--- src/rtl/vrf_pkg.sv ---
// Shared types and width helpers for the VRF port scheduler.
// Holds the default geometry, the bit-width derivations and the
// read/write channel state enums used by every file of this block.
package vrf_pkg;

  localparam int DATA_WIDTH_DEF = 32;
  localparam int REG_NUM_DEF    = 32;
  localparam int LANES_DEF      = 4;
  localparam int NREQ_DEF       = 2;

  function automatic int addrBits(input int regNum);
    return $clog2(regNum);
  endfunction

  function automatic int elemBits(input int lanes);
    return $clog2(lanes);
  endfunction

  function automatic int idxBits(input int nreq);
    return $clog2(nreq);
  endfunction

  localparam int ADDR_B_DEF = addrBits(REG_NUM_DEF);
  localparam int ELEM_B_DEF = elemBits(LANES_DEF);
  localparam int IDX_B_DEF  = idxBits(NREQ_DEF);

  typedef enum logic [1:0] {
    R_IDLE,
    R_REQ,
    R_WAIT,
    R_STREAM
  } rd_state_t;

  typedef enum logic [1:0] {
    W_IDLE,
    W_REQ,
    W_DATA
  } wr_state_t;

endpackage

--- src/rtl/vrf_port_sched_if.sv ---
// Bundle of every requester-side and VRF-side signal of the scheduler.
// The slave modport is the scheduler's view; the master modport is the
// view of whoever drives the requesters and models the VRF.
interface vrf_port_sched_if #(
  parameter int DATA_WIDTH = vrf_pkg::DATA_WIDTH_DEF,
  parameter int REG_NUM    = vrf_pkg::REG_NUM_DEF,
  parameter int LANES      = vrf_pkg::LANES_DEF,
  parameter int NREQ       = vrf_pkg::NREQ_DEF
);
  localparam int ADDR_B = vrf_pkg::addrBits(REG_NUM);
  localparam int ELEM_B = vrf_pkg::elemBits(LANES);

  logic [NREQ-1:0]            rd_valid_i;
  logic [NREQ*ADDR_B-1:0]     rd_a_addr_i;
  logic [NREQ*ADDR_B-1:0]     rd_b_addr_i;
  logic [NREQ*ADDR_B-1:0]     rd_c_addr_i;
  logic [NREQ-1:0]            rd_use_c_i;
  logic [NREQ-1:0]            rd_done_o;
  logic [NREQ-1:0]            rd_elem_valid_o;
  logic [NREQ-1:0]            wr_valid_i;
  logic [NREQ*ADDR_B-1:0]     wr_addr_i;
  logic [NREQ*DATA_WIDTH-1:0] wdata_i;
  logic [NREQ-1:0]            wr_ack_o;
  logic [NREQ-1:0]            wr_done_o;
  logic                       vrf_rd_req_o;
  logic                       vrf_is_c_used_o;
  logic [ADDR_B-1:0]          vrf_a_addr_o;
  logic [ADDR_B-1:0]          vrf_b_addr_o;
  logic [ADDR_B-1:0]          vrf_c_addr_o;
  logic                       vrf_rd_op_ready_i;
  logic [ELEM_B-1:0]          vrf_rd_elem_cnt_o;
  logic                       vrf_wr_req_o;
  logic                       vrf_wr_en_o;
  logic                       vrf_wr_ready_o;
  logic [ADDR_B-1:0]          vrf_wr_addr_o;
  logic [ELEM_B-1:0]          vrf_wr_elem_cnt_o;
  logic [DATA_WIDTH-1:0]      vrf_wdata_o;

  modport slave (
    input  rd_valid_i, rd_a_addr_i, rd_b_addr_i, rd_c_addr_i, rd_use_c_i,
    input  wr_valid_i, wr_addr_i, wdata_i, vrf_rd_op_ready_i,
    output rd_done_o, rd_elem_valid_o, wr_ack_o, wr_done_o,
    output vrf_rd_req_o, vrf_is_c_used_o, vrf_a_addr_o, vrf_b_addr_o, vrf_c_addr_o,
    output vrf_rd_elem_cnt_o, vrf_wr_req_o, vrf_wr_en_o, vrf_wr_ready_o,
    output vrf_wr_addr_o, vrf_wr_elem_cnt_o, vrf_wdata_o
  );

  modport master (
    output rd_valid_i, rd_a_addr_i, rd_b_addr_i, rd_c_addr_i, rd_use_c_i,
    output wr_valid_i, wr_addr_i, wdata_i, vrf_rd_op_ready_i,
    input  rd_done_o, rd_elem_valid_o, wr_ack_o, wr_done_o,
    input  vrf_rd_req_o, vrf_is_c_used_o, vrf_a_addr_o, vrf_b_addr_o, vrf_c_addr_o,
    input  vrf_rd_elem_cnt_o, vrf_wr_req_o, vrf_wr_en_o, vrf_wr_ready_o,
    input  vrf_wr_addr_o, vrf_wr_elem_cnt_o, vrf_wdata_o
  );

endinterface

--- src/rtl/rr_arbiter.sv ---
// Round-robin arbiter: the requester just granted drops to lowest priority.
// The pointer names the highest-priority requester and only moves on advance,
// so a skipped (non-requesting) index never loses its place.
module rr_arbiter
  import vrf_pkg::*;
#(
  parameter int NREQ = NREQ_DEF
) (
  input  logic                     clk_i,
  input  logic                     rst_i,
  input  logic [NREQ-1:0]          req_i,
  input  logic                     adv_i,
  output logic [NREQ-1:0]          gnt_o,
  output logic [idxBits(NREQ)-1:0] idx_o
);
  localparam int IDX_B = idxBits(NREQ);

  logic [IDX_B-1:0] ptr_q;

  // Two descending passes so the final write is the lowest index at or above
  // the pointer, falling back to the lowest index below it.
  always_comb begin
    gnt_o = '0;
    idx_o = '0;
    for (int i = NREQ - 1; i >= 0; i--) begin
      if (req_i[i] && (i < int'(ptr_q))) begin
        gnt_o = NREQ'(1) << i;
        idx_o = IDX_B'(i);
      end
    end
    for (int i = NREQ - 1; i >= 0; i--) begin
      if (req_i[i] && (i >= int'(ptr_q))) begin
        gnt_o = NREQ'(1) << i;
        idx_o = IDX_B'(i);
      end
    end
  end

  // Pointer moves to the requester just after the one granted.
  always_ff @(posedge clk_i) begin
    if (rst_i) begin
      ptr_q <= '0;
    end else if (adv_i) begin
      ptr_q <= (idx_o == IDX_B'(NREQ - 1)) ? '0 : idx_o + 1'b1;
    end
  end

endmodule

--- src/rtl/vrf_port_sched.sv ---
// Shares the VRF read sequencer and write port between NREQ requesters.
// Read and write channels each own a round-robin arbiter and an FSM.
// Optional feature macro: VRF_SCHED_RAW_CHECK_EN blocks a read grant for a
// requester whose source addresses hit the register being written.
module vrf_port_sched
  import vrf_pkg::*;
#(
  parameter int DATA_WIDTH = DATA_WIDTH_DEF,
  parameter int REG_NUM    = REG_NUM_DEF,
  parameter int LANES      = LANES_DEF,
  parameter int NREQ       = NREQ_DEF
) (
  input logic             clk_i,
  input logic             rst_i,
  vrf_port_sched_if.slave bus
);
  localparam int ADDR_B = addrBits(REG_NUM);
  localparam int ELEM_B = elemBits(LANES);
  localparam int IDX_B  = idxBits(NREQ);
  localparam logic [ELEM_B-1:0] LAST_ELEM = ELEM_B'(LANES - 1);

  rd_state_t         rdState_q;
  logic [IDX_B-1:0]  rdWin_q;
  logic [ADDR_B-1:0] rdA_q, rdB_q, rdC_q;
  logic              rdUseC_q;
  logic [ELEM_B-1:0] rdCnt_q;
  logic [NREQ-1:0]   rdElig, rdGnt;
  logic [IDX_B-1:0]  rdIdx;
  logic              rdAdv;

  wr_state_t         wrState_q;
  logic [IDX_B-1:0]  wrWin_q;
  logic [ADDR_B-1:0] wrAddr_q;
  logic [ELEM_B-1:0] wrCnt_q;
  logic [NREQ-1:0]   wrGnt;
  logic [IDX_B-1:0]  wrIdx;
  logic              wrAdv, wrAccept, wrLast;

  // Read eligibility: optionally mask requesters that would read a register
  // still being written by the active write burst.
  always_comb begin
    rdElig = bus.rd_valid_i;
`ifdef VRF_SCHED_RAW_CHECK_EN
    for (int i = 0; i < NREQ; i++) begin
      if ((wrState_q != W_IDLE) &&
          ((bus.rd_a_addr_i[i*ADDR_B +: ADDR_B] == wrAddr_q) ||
           (bus.rd_b_addr_i[i*ADDR_B +: ADDR_B] == wrAddr_q) ||
           (bus.rd_use_c_i[i] && (bus.rd_c_addr_i[i*ADDR_B +: ADDR_B] == wrAddr_q)))) begin
        rdElig[i] = 1'b0;
      end
    end
`endif
  end

  assign rdAdv = (rdState_q == R_IDLE) && (|rdGnt);
  assign wrAdv = (wrState_q == W_IDLE) && (|wrGnt);

  rr_arbiter #(.NREQ(NREQ)) u_rd_arb (
    .clk_i (clk_i),
    .rst_i (rst_i),
    .req_i (rdElig),
    .adv_i (rdAdv),
    .gnt_o (rdGnt),
    .idx_o (rdIdx)
  );

  rr_arbiter #(.NREQ(NREQ)) u_wr_arb (
    .clk_i (clk_i),
    .rst_i (rst_i),
    .req_i (bus.wr_valid_i),
    .adv_i (wrAdv),
    .gnt_o (wrGnt),
    .idx_o (wrIdx)
  );

  // Read FSM: latch winner, one-cycle request, wait for the VRF, stream LANES elements.
  always_ff @(posedge clk_i) begin
    if (rst_i) begin
      rdState_q <= R_IDLE;
      rdWin_q   <= '0;
      rdA_q     <= '0;
      rdB_q     <= '0;
      rdC_q     <= '0;
      rdUseC_q  <= 1'b0;
      rdCnt_q   <= '0;
    end else begin
      case (rdState_q)
        R_IDLE: begin
          if (rdAdv) begin
            rdWin_q   <= rdIdx;
            rdA_q     <= bus.rd_a_addr_i[int'(rdIdx)*ADDR_B +: ADDR_B];
            rdB_q     <= bus.rd_b_addr_i[int'(rdIdx)*ADDR_B +: ADDR_B];
            rdC_q     <= bus.rd_c_addr_i[int'(rdIdx)*ADDR_B +: ADDR_B];
            rdUseC_q  <= bus.rd_use_c_i[rdIdx];
            rdState_q <= R_REQ;
          end
        end
        R_REQ:  rdState_q <= R_WAIT;
        R_WAIT: begin
          if (bus.vrf_rd_op_ready_i) rdState_q <= R_STREAM;
        end
        R_STREAM: begin
          if (rdCnt_q == LAST_ELEM) begin
            rdCnt_q   <= '0;
            rdState_q <= R_IDLE;
          end else begin
            rdCnt_q <= rdCnt_q + 1'b1;
          end
        end
        default: rdState_q <= R_IDLE;
      endcase
    end
  end

  assign wrAccept = (wrState_q == W_DATA) && bus.wr_valid_i[wrWin_q];
  assign wrLast   = wrAccept && (wrCnt_q == LAST_ELEM);

  // Write FSM: latch winner, one-cycle request, then accept LANES elements with stalls.
  always_ff @(posedge clk_i) begin
    if (rst_i) begin
      wrState_q <= W_IDLE;
      wrWin_q   <= '0;
      wrAddr_q  <= '0;
      wrCnt_q   <= '0;
    end else begin
      case (wrState_q)
        W_IDLE: begin
          if (wrAdv) begin
            wrWin_q   <= wrIdx;
            wrAddr_q  <= bus.wr_addr_i[int'(wrIdx)*ADDR_B +: ADDR_B];
            wrState_q <= W_REQ;
          end
        end
        W_REQ:  wrState_q <= W_DATA;
        W_DATA: begin
          if (wrLast) begin
            wrCnt_q   <= '0;
            wrState_q <= W_IDLE;
          end else if (wrAccept) begin
            wrCnt_q <= wrCnt_q + 1'b1;
          end
        end
        default: wrState_q <= W_IDLE;
      endcase
    end
  end

  assign bus.vrf_rd_req_o      = (rdState_q == R_REQ);
  assign bus.vrf_is_c_used_o   = rdUseC_q;
  assign bus.vrf_a_addr_o      = rdA_q;
  assign bus.vrf_b_addr_o      = rdB_q;
  assign bus.vrf_c_addr_o      = rdC_q;
  assign bus.vrf_rd_elem_cnt_o = rdCnt_q;
  assign bus.rd_done_o         = ((rdState_q == R_WAIT) && bus.vrf_rd_op_ready_i) ?
                                 (NREQ'(1) << rdWin_q) : '0;
  assign bus.rd_elem_valid_o   = (rdState_q == R_STREAM) ? (NREQ'(1) << rdWin_q) : '0;

  assign bus.vrf_wr_req_o      = (wrState_q == W_REQ);
  assign bus.vrf_wr_en_o       = wrAccept;
  assign bus.vrf_wr_ready_o    = wrLast;
  assign bus.vrf_wr_addr_o     = wrAddr_q;
  assign bus.vrf_wr_elem_cnt_o = wrCnt_q;
  assign bus.wr_ack_o          = wrAccept ? (NREQ'(1) << wrWin_q) : '0;
  assign bus.wr_done_o         = wrLast ? (NREQ'(1) << wrWin_q) : '0;
  assign bus.vrf_wdata_o       = (wrState_q == W_DATA) ?
                                 bus.wdata_i[int'(wrWin_q)*DATA_WIDTH +: DATA_WIDTH] : '0;

endmodule

--- src/flat_wrapper.sv ---
// flat-port wrapper written by rule: the top's interface ports become plain ports
module vrf_port_sched_flat import vrf_pkg::*;
#(
  parameter int DATA_WIDTH = DATA_WIDTH_DEF,
  parameter int REG_NUM    = REG_NUM_DEF,
  parameter int LANES      = LANES_DEF,
  parameter int NREQ       = NREQ_DEF
)
  (clk_i, rst_i, bus_rd_valid_i, bus_rd_a_addr_i, bus_rd_b_addr_i, bus_rd_c_addr_i, bus_rd_use_c_i, bus_wr_valid_i, bus_wr_addr_i, bus_wdata_i, bus_vrf_rd_op_ready_i, bus_rd_done_o, bus_rd_elem_valid_o, bus_wr_ack_o, bus_wr_done_o, bus_vrf_rd_req_o, bus_vrf_is_c_used_o, bus_vrf_a_addr_o, bus_vrf_b_addr_o, bus_vrf_c_addr_o, bus_vrf_rd_elem_cnt_o, bus_vrf_wr_req_o, bus_vrf_wr_en_o, bus_vrf_wr_ready_o, bus_vrf_wr_addr_o, bus_vrf_wr_elem_cnt_o, bus_vrf_wdata_o);
  vrf_port_sched_if #(.DATA_WIDTH(DATA_WIDTH), .REG_NUM(REG_NUM), .LANES(LANES), .NREQ(NREQ)) bus_i ();
  input logic clk_i;
  input logic rst_i;
  input wire logic [$bits(bus_i.rd_valid_i)-1:0] bus_rd_valid_i;
  input wire logic [$bits(bus_i.rd_a_addr_i)-1:0] bus_rd_a_addr_i;
  input wire logic [$bits(bus_i.rd_b_addr_i)-1:0] bus_rd_b_addr_i;
  input wire logic [$bits(bus_i.rd_c_addr_i)-1:0] bus_rd_c_addr_i;
  input wire logic [$bits(bus_i.rd_use_c_i)-1:0] bus_rd_use_c_i;
  input wire logic [$bits(bus_i.wr_valid_i)-1:0] bus_wr_valid_i;
  input wire logic [$bits(bus_i.wr_addr_i)-1:0] bus_wr_addr_i;
  input wire logic [$bits(bus_i.wdata_i)-1:0] bus_wdata_i;
  input wire logic [$bits(bus_i.vrf_rd_op_ready_i)-1:0] bus_vrf_rd_op_ready_i;
  output wire logic [$bits(bus_i.rd_done_o)-1:0] bus_rd_done_o;
  output wire logic [$bits(bus_i.rd_elem_valid_o)-1:0] bus_rd_elem_valid_o;
  output wire logic [$bits(bus_i.wr_ack_o)-1:0] bus_wr_ack_o;
  output wire logic [$bits(bus_i.wr_done_o)-1:0] bus_wr_done_o;
  output wire logic [$bits(bus_i.vrf_rd_req_o)-1:0] bus_vrf_rd_req_o;
  output wire logic [$bits(bus_i.vrf_is_c_used_o)-1:0] bus_vrf_is_c_used_o;
  output wire logic [$bits(bus_i.vrf_a_addr_o)-1:0] bus_vrf_a_addr_o;
  output wire logic [$bits(bus_i.vrf_b_addr_o)-1:0] bus_vrf_b_addr_o;
  output wire logic [$bits(bus_i.vrf_c_addr_o)-1:0] bus_vrf_c_addr_o;
  output wire logic [$bits(bus_i.vrf_rd_elem_cnt_o)-1:0] bus_vrf_rd_elem_cnt_o;
  output wire logic [$bits(bus_i.vrf_wr_req_o)-1:0] bus_vrf_wr_req_o;
  output wire logic [$bits(bus_i.vrf_wr_en_o)-1:0] bus_vrf_wr_en_o;
  output wire logic [$bits(bus_i.vrf_wr_ready_o)-1:0] bus_vrf_wr_ready_o;
  output wire logic [$bits(bus_i.vrf_wr_addr_o)-1:0] bus_vrf_wr_addr_o;
  output wire logic [$bits(bus_i.vrf_wr_elem_cnt_o)-1:0] bus_vrf_wr_elem_cnt_o;
  output wire logic [$bits(bus_i.vrf_wdata_o)-1:0] bus_vrf_wdata_o;
  assign bus_i.rd_valid_i = bus_rd_valid_i;
  assign bus_i.rd_a_addr_i = bus_rd_a_addr_i;
  assign bus_i.rd_b_addr_i = bus_rd_b_addr_i;
  assign bus_i.rd_c_addr_i = bus_rd_c_addr_i;
  assign bus_i.rd_use_c_i = bus_rd_use_c_i;
  assign bus_i.wr_valid_i = bus_wr_valid_i;
  assign bus_i.wr_addr_i = bus_wr_addr_i;
  assign bus_i.wdata_i = bus_wdata_i;
  assign bus_i.vrf_rd_op_ready_i = bus_vrf_rd_op_ready_i;
  assign bus_rd_done_o = bus_i.rd_done_o;
  assign bus_rd_elem_valid_o = bus_i.rd_elem_valid_o;
  assign bus_wr_ack_o = bus_i.wr_ack_o;
  assign bus_wr_done_o = bus_i.wr_done_o;
  assign bus_vrf_rd_req_o = bus_i.vrf_rd_req_o;
  assign bus_vrf_is_c_used_o = bus_i.vrf_is_c_used_o;
  assign bus_vrf_a_addr_o = bus_i.vrf_a_addr_o;
  assign bus_vrf_b_addr_o = bus_i.vrf_b_addr_o;
  assign bus_vrf_c_addr_o = bus_i.vrf_c_addr_o;
  assign bus_vrf_rd_elem_cnt_o = bus_i.vrf_rd_elem_cnt_o;
  assign bus_vrf_wr_req_o = bus_i.vrf_wr_req_o;
  assign bus_vrf_wr_en_o = bus_i.vrf_wr_en_o;
  assign bus_vrf_wr_ready_o = bus_i.vrf_wr_ready_o;
  assign bus_vrf_wr_addr_o = bus_i.vrf_wr_addr_o;
  assign bus_vrf_wr_elem_cnt_o = bus_i.vrf_wr_elem_cnt_o;
  assign bus_vrf_wdata_o = bus_i.vrf_wdata_o;
  vrf_port_sched #(.DATA_WIDTH(DATA_WIDTH), .REG_NUM(REG_NUM), .LANES(LANES), .NREQ(NREQ)) u_core (.clk_i(clk_i), .rst_i(rst_i), .bus(bus_i));
endmodule
--- config.mk ---
export PLATFORM = asap7
export DESIGN_NAME = vrf_port_sched_flat
export DESIGN_NICKNAME = d
export VERILOG_FILES = /design/src/rtl/vrf_pkg.sv /design/src/rtl/vrf_port_sched_if.sv /design/src/rtl/rr_arbiter.sv /design/src/rtl/vrf_port_sched.sv /design/src/flat_wrapper.sv
export SDC_FILE = /design/constraint.sdc
export NUM_CORES = 1
export LEC_CHECK = 0
export ABC_CLOCK_PERIOD_IN_PS = 500
export CAP_MARGIN = 0
export CORE_MARGIN = 1
export CORE_UTILIZATION = 35
export CORNER = WC
export DETAILED_ROUTE_END_ITERATION = 10
export DONT_BUFFER_PORTS = 1
export PLACE_DENSITY = 0.54
export SLEW_MARGIN = 20
export SYNTH_ARGS = -nofsm -noshare
export SYNTH_HDL_FRONTEND = slang
export SYNTH_HIERARCHICAL = 1
export SYNTH_MINIMUM_KEEP_SIZE = 0
export SYNTH_SLANG_ARGS = --single-unit
--- constraint.sdc ---
# times in ps, capacitances in fF
create_clock -name clk_i -period 500 [get_ports clk_i]
set_input_delay 25 -clock clk_i [delete_from_list [all_inputs] [get_ports clk_i]]
set_output_delay 25 -clock clk_i [all_outputs]
set_load 10 [all_outputs]
==> qor.log, run 1 <==
[setup_path] largest fanout on the critical path 33
[synth] net count after synthesis 442
[cts] number of buffers on the longest clock path 2
[placed_design] Placed Cells incl. Taps 388
[setup_path] Critical Path RT 562 ps
[synth] top cell type by total area after synthesis DFFHQNx1
[timing] final setup vio count 0
[timing] Worst Tran Pin Value 211.7 ps
[pwr] sequential fraction of design power 0.312
[synth] dominant register cell in the synthesized netlist DFFHQNx1
[cells_and_area] Layout Cells excl Fill 489
[worst_hold_path] hold_sp bus_rd_valid_i[1]
[synth] unique cell type count in the Yosys netlist 24
[pwr] net switching power 0.1131 mW
[timing] minimum clock period after layout 459.1 ps
[cts] clock-pin slew on the worst setup and hold paths 61 ps
[synth] synthesized cell area 36.13 um^2
[cts] post-cts gate resize count 0
[cts] Post-CTS Setup Bufs 0
[setup_path] critical path startpoint category register
[drt] detailed-route wire length 902 um
[setup_path] delay of the slowest critical-path stage 111 ps
[synth] ranking of synthesized cells by area DFFHQNx1, AND2x2, AOI211x1, OA211x2, AO21x1
[floorplan] Top-Level Pins 182
[pwr] total power 0.2644 mW
[synth] number of synthesized register bits 33
[pwr] combinational cell fraction of total power 0.500
[floorplan] Die Y 12.16 um
[cts] deepest level of the CTS H-tree 2
[cells_and_area] Antenna Diode Count 0
[cells_and_area] fin area 45.10 um^2
[cts] count of hold-fix buffers inserted at cts 93
[floorplan] Core Footprint 100.9 um^2
[drt] vias after detailed routing 3035
[synth] share of synthesized registers carrying an async set or reset 0
[setup_path] critical path class register to register
[placed_design] Detailed Place HPWL 656.2 um
[job] count of max-cap constraint violations 0
[cells_and_area] Fill cells 544
[timing] count of final hold-check violations 0
[floorplan] x dimension of the die 12.16 um
[setup_path] crit-path cells NAND2x2, AND2x2, BUFx6f, NAND2x1, BUFx2, OA211x2, BUFx2, AOI211x1, BUFx2
[grt] pin count of the biggest net entering global routing 37
[worst_hold_path] worst hold path stage count 4
[timing] Period Utilization, post-route 0.9182
[floorplan] die outline area 147.9 um^2
[status] outcome completed
[drt] average wire length per cell after detail routing 1.845 um
[drt] Routed M3 length 375 um
[cells_and_area] final net count 527
[drt] M4 routed wirelength 122 um
[synth] mean instance size in the synthesized netlist 0.1098 um^2
[drt] vias per cell 6.207
[worst_hold_path] class of the tightest hold or removal check input pin to register
[timing] sum of negative setup slack 0 ps
[worst_hold_path] Hold EP u_core/u_rd_arb/ptr_q$_SDFFE_PP0P_
[setup_path] critical path capture point type register
[cts] latest clock arrival within the worst-skew pair 80 ps
[drt] number of nets with antenna violations after routing 0
[timing] worst hold margin 6.586 ps
[setup_path] WP buf/inv 4
[pwr] Clk pwr share 0.188
[drt] 1st-iter DRT viols 59
[synth] number of instances in the synthesized netlist 329
[setup_path] Crit Reg-Reg Startpoint u_core/u_rd_arb/ptr_q$_SDFFE_PP0P_
[grt] global-route wire length before repair 1402 um
[pwr] Int Pwr 0.1508 mW
[pwr] proportion of total power due to net switching 0.4277
[cts] clock tree root buffer cell BUFx2
[grt] via count of the first global-routing pass 2990
[setup_path] endpoint arrival time on the critical path 521 ps
[setup_path] most used cell along the critical path BUFx2
[timing] setup repair after global routing missed its margin no
[drt] number of detailed-route iterations in the first pass 4
[setup_path] Critical-path top delay cell DFFHQNx1
[drt] DRC viols 0
[timing] Worst slew margin 0.3385
[cts] CTS buffer count 5
[setup_path] end of the worst register-to-register path u_core/bus.vrf_b_addr_o[2]$_SDFFE_PP0P_
[timing] clock skew 8.913 ps
[pwr] VDD IR-drop max 1.616 mV
[cts] clock sinks 33
[cells_and_area] fraction of layout instances using a drive strength above 1 0.5446
[synth] part of the Yosys area used for sequential elements 0.2663
[setup_path] Crit path max-delay family buffers and inverters
[cts] CTS tree done
[placed_design] final weighted congestion of routability-driven global placement 0.5511
[placed_design] cell area after placement 37.34 um^2
[setup_path] reg-to-reg setup timing slack 41 ps
[setup_path] Reg2Reg Depth 9
[synth] warnings from Yosys 35
[grt] GR Overflow Total 0
[floorplan] Starting Density 0.3581
[floorplan] number of cell rows 37
[pwr] LEAKAGE 555.7 nW
[placed_design] count of input and output buffers 0
[drt] Routed M2 length 341 um
[cells_and_area] Layout area overhead 24.82%
[pwr] power density over the cells 5863 nW/um^2
[timing] Max Fclk 2178 MHz
[timing] final count of pins violating max slew 0
[synth] fraction of synthesized cell area taken by the top area cell type 0.2663
[grt] global-route total usage across every layer 0.07204
## state kept, by name, indices dropped and copies added (netlist names), 2 cells and up
name	flops
u_core/wrState_q	2
u_core/rdState_q	2
u_core/bus.vrf_c_addr_o	5
u_core/bus.vrf_rd_elem_cnt_o	2
u_core/bus.vrf_wr_addr_o	5
u_core/bus.vrf_b_addr_o	5
u_core/bus.vrf_wr_elem_cnt_o	2
u_core/bus.vrf_a_addr_o	5
## layout by cell type (no fill, tap or decap), drive strengths merged
| master | instances |
|---|---|
| AND4 | 2 |
| OA211 | 27 |
| INV | 62 |
| NOR2 | 2 |
| AOI221 | 2 |
| OR3 | 3 |
| DFFHQN | 33 |
| OAI21 | 2 |
| AO21 | 35 |
| AOI211 | 21 |
| BUF | 109 |
| XNOR2 | 1 |
| AND3 | 6 |
| NAND3 | 1 |
| OR2 | 1 |
| AND2 | 78 |
| NAND2 | 25 |
| OA21 | 4 |
| AOI21 | 1 |
## stage by stage
stage / worst slack [ps] / utilization
6_report: 40.89 / 0.4470
5_1_grt: 23.28 / 0.4470
4_1_cts: 36.85 / 0.4470
3_5_place_dp: 126.3 / 0.3701
3_3_place_gp: 130.9 / 0.3701
2_1_floorplan: 91.19 / -
## cells by family (layout without fill, tap and decap cells)
logic type / after synthesis / in the layout / share of synthesized area
and+or+nand+nor: 118 / 118 / 0.2966
AOI/OAI and AO/OA: 92 / 92 / 0.3059
buffers and inverters: 85 / 171 / 0.1267
DFF: 33 / 33 / 0.2663
xor gates and xnor gates: 1 / 1 / 0.004439
## per-layer routing
layer,global-route usage,up-vias,part of all wire
M3,0.1313,220,0.42
M6,0,0,0
M1,-,1229,-
M5,0.03196,0,0.069
M7,0,-,0
M2,0.1494,1505,0.38
M4,0.04381,81,0.14
## power groups by stage
stage                     clock, mW  combinational, mW  sequential (mW)
after floorplan                   0              0.111           0.0842
after global placement            0              0.113           0.0852
after detailed placement          0              0.113           0.0849
after CTS                    0.0507              0.132           0.0826
after global routing         0.0533              0.138           0.0835
final                        0.0496              0.132           0.0826
## layout make-up
class	instances	area (um^2)	area share
sequential	33	9.623	0.2134
inverter	60	2.683	0.05949
timing repair buffer	103	7.727	0.1714
clock buffer	6	0.8019	0.01778
tap	74	2.158	0.04785
clock inverter	2	0.1750	0.003880
multi-input combinational	211	21.93	0.4863
## tightest hold or removal path, stage by stage
cell and delay (ps):
BUFx2 20, AND2x4 25, AOI221x1 17, BUFx2 31
## worst max-delay path by stage
stage | from | to | slack (ps) | cells past startpoint
2_1_floorplan | u_core/u_rd_arb/ptr_q$_SDFFE_PP0P_ | u_core/bus.vrf_a_addr_o[0]$_SDFFE_PP0P_ | 91 | 8
5_1_grt | u_core/wrWin_q$_SDFFE_PP0P_ | bus_vrf_wdata_o[11] | 23 | 4
6_report | u_core/u_rd_arb/ptr_q$_SDFFE_PP0P_ | u_core/bus.vrf_b_addr_o[2]$_SDFFE_PP0P_ | 41 | 9
4_1_cts | u_core/wrState_q[1]$_SDFFE_PP0P_ | bus_wr_done_o[1] | 37 | 4
3_3_place_gp | u_core/u_rd_arb/ptr_q$_SDFFE_PP0P_ | u_core/bus.vrf_b_addr_o[0]$_SDFFE_PP0P_ | 131 | 6
3_5_place_dp | u_core/u_rd_arb/ptr_q$_SDFFE_PP0P_ | u_core/bus.vrf_c_addr_o[3]$_SDFFE_PP0P_ | 126 | 6
## cells in the mapped netlist (2+ instances only)
cell,number
AND2x2,75
BUFx2,24
OAI21x1,2
OR3x1,3
AOI211x1,21
NAND2x2,2
AOI221x1,2
DFFHQNx1,33
AND4x1,2
AND3x1,6
NAND2x1,23
OA21x2,4
NOR2x1,2
AND2x4,3
OA211x2,27
AO21x1,35
INVx1,58
Note: power is estimated with default switching activity, not from simulation.
==> inputs of run 2 (changes only) <==
HOLD_SLACK_MARGIN = 12.0   (was unset)
PLACE_DENSITY = unset   (was 0.54)
==> qor.log, run 2 (synthesis gave the netlist of run 1 again) <==
[drt] vias after detailed routing 3095 [was 3035]
[timing] Max Fclk 2125 MHz [was 2178 MHz]
[drt] DRC viols 0 [unchanged]
[placed_design] cell area after placement 37.37 um^2 [was 37.34 um^2]
[timing] clock skew 7.810 ps [was 8.913 ps]
[grt] global-route wire length before repair 1425 um [was 1402 um]
[pwr] VDD IR-drop max 1.589 mV [was 1.616 mV]
[drt] 1st-iter DRT viols 54 [was 59]
[setup_path] Crit path max-delay family buffers and inverters [unchanged]
[floorplan] Core Footprint 100.9 um^2 [unchanged]
[timing] Worst Tran Pin Value 210.1 ps [was 211.7 ps]
[grt] via count of the first global-routing pass 3051 [was 2990]
[cells_and_area] area taken by flip-flops and latches 9.623 um^2 [unchanged]
[drt] vias per cell 6.303 [was 6.207]
[timing] setup repair after global routing missed its margin no [unchanged]
[floorplan] Starting Density 0.3581 [unchanged]
[cells_and_area] area of the multi-input gates 21.93 um^2 [unchanged]
[drt] average wire length per cell after detail routing 1.862 um [was 1.845 um]
[worst_hold_path] class of the tightest hold or removal check input pin to register [unchanged]
[cells_and_area] Fill cells 498 [was 544]
[grt] global-route total usage across every layer 0.07299 [was 0.07204]
[timing] sum of negative setup slack 0 ps [unchanged]
[setup_path] critical path class register to register [unchanged]
[cts] clock sinks 33 [unchanged]
[cts] Post-CTS Setup Bufs 0 [unchanged]
[cts] deepest level of the CTS H-tree 2 [unchanged]
[setup_path] critical path startpoint category register [unchanged]
[cts] post-cts gate resize count 0 [unchanged]
[cells_and_area] most common library cell in the layout ignoring fill and taps BUFx2 [unchanged]
[grt] pin count of the biggest net entering global routing 37 [unchanged]
[cts] clock-pin slew on the worst setup and hold paths 49 ps [was 61 ps]
[cells_and_area] Antenna Diode Count 0 [unchanged]
[cells_and_area] fin area 45.21 um^2 [was 45.10 um^2]
[pwr] LEAKAGE 556.8 nW [was 555.7 nW]
[job] count of max-cap constraint violations 0 [unchanged]
[setup_path] largest fanout on the critical path 34 [was 33]
[pwr] power density over the cells 5819 nW/um^2 [was 5863 nW/um^2]
[setup_path] most used cell along the critical path BUFx2 [unchanged]
[placed_design] count of input and output buffers 0 [unchanged]
[cts] number of buffers on the longest clock path 2 [unchanged]
[drt] number of nets with antenna violations after routing 0 [unchanged]
[timing] final setup vio count 0 [unchanged]
[setup_path] crit-path cells NAND2x2, AND2x2, BUFx3, NAND2x1, BUFx2, OA211x2, BUFx2, AOI211x1, BUFx2 [was NAND2x2, AND2x2, BUFx6f, NAND2x1, BUFx2, OA211x2, BUFx2, AOI211x1, BUFx2]
[setup_path] delay of the slowest critical-path stage 108 ps [was 111 ps]
[setup_path] Critical-path top delay cell DFFHQNx1 [unchanged]
[timing] Period Utilization, post-route 0.9410 [was 0.9182]
[floorplan] Top-Level Pins 182 [unchanged]
[setup_path] Critical Path RT 563 ps [was 562 ps]
[grt] GR Overflow Total 0 [unchanged]
[cells_and_area] final net count 530 [was 527]
[cells_and_area] commonest cells after routing, fill and taps aside BUFx2, AND2x2, INVx1 [unchanged]
[cells_and_area] Layout area overhead 25.14% [was 24.82%]
[floorplan] x dimension of the die 12.16 um [unchanged]
[placed_design] final weighted congestion of routability-driven global placement 0.5443 [was 0.5511]
[cells_and_area] fraction of layout instances using a drive strength above 1 0.5468 [was 0.5446]
[drt] detailed-route wire length 914 um [was 902 um]
[timing] final count of pins violating max slew 0 [unchanged]
[cts] CTS tree done [unchanged]
[timing] count of final hold-check violations 0 [unchanged]
[cts] CTS buffer count 5 [unchanged]
[setup_path] WP buf/inv 4 [unchanged]
[placed_design] Detailed Place HPWL 668.7 um [was 656.2 um]
[floorplan] Die Y 12.16 um [unchanged]
[status] outcome completed [unchanged]
[floorplan] number of cell rows 37 [unchanged]
[setup_path] critical path capture point type register [unchanged]
[timing] minimum clock period after layout 470.5 ps [was 459.1 ps]
[timing] Worst slew margin 0.3435 [was 0.3385]
[floorplan] die outline area 147.9 um^2 [unchanged]
[drt] number of detailed-route iterations in the first pass 4 [unchanged]
[setup_path] endpoint arrival time on the critical path 533 ps [was 521 ps]
[cts] clock tree root buffer cell BUFx2 [unchanged]
[cts] latest clock arrival within the worst-skew pair 76 ps [was 80 ps]
## run 2: worst paths after layout
kind	startpoint	end	slack [ps]	cells after the start
worst max-delay path	u_core/u_rd_arb/ptr_q$_SDFFE_PP0P_	u_core/bus.vrf_a_addr_o[4]$_SDFFE_PP0P_	30	9
worst min-delay path	bus_wr_valid_i[1]	u_core/u_wr_arb/ptr_q$_SDFFE_PP0P_	23	4
worst max register to register	u_core/u_rd_arb/ptr_q$_SDFFE_PP0P_	u_core/bus.vrf_a_addr_o[4]$_SDFFE_PP0P_	30	9
worst min register to register	u_core/bus.vrf_a_addr_o[4]$_SDFFE_PP0P_	u_core/bus.vrf_a_addr_o[4]$_SDFFE_PP0P_	111	2
## run 2: per-layer routing
metal	global-route usage	up-vias	wire, um
M7	0	-	0
M6	0	0	0
M5	0.02557	0	54
M4	0.04757	69	141
M3	0.1402	243	393
M2	0.1460	1549	324
M1	-	1234	-
## run 2: cell type report
class,count,area share
Clock buffer,7,0.02032
Tap cell,74,0.04773
Timing Repair Buffer,106,0.1748
Multi-Input combinational cell,211,0.4850
Inverter,60,0.05934
Sequential cell,33,0.2128
## run 2: repair_timing
| item | in CTS | in global routing |
|---|---|---|
| hold buffers | 94 | 1 |
| hold endpoints to repair | 29 | 1 |
| setup endpoints to repair | 0 | 0 |
## run 2: through the flow
step / utilization / worst slack, ps / power (mW) / hold slack [ps] / std cells
floorplan: - / 91.19 / 0.1950 / 21.53 / 329
global placement: 0.3704 / 120.2 / 0.1976 / 21.16 / 389
detailed placement: 0.3704 / 115.5 / 0.1980 / 21.35 / 389
CTS: 0.4475 / 30.58 / 0.2640 / 14.13 / 490
global route: 0.4482 / 13.25 / 0.2714 / 19.01 / 491
finish: 0.4482 / 29.52 / 0.2631 / 22.81 / 491
## run 2: worst min-delay path, cell delays in order
cell and delay (ps):
BUFx2 24, AND2x4 27, AOI221x1 17, BUFx2 30
## run 2: power breakdown
group	internal (mW)	leakage [nW]	total, mW	switching, mW
Combinational	0.0505	449	0.133	0.0820
Sequential	0.0752	91.8	0.0825	0.00720
Clock	0.0265	16.5	0.0477	0.0212
Total	0.152	557	0.263	0.110
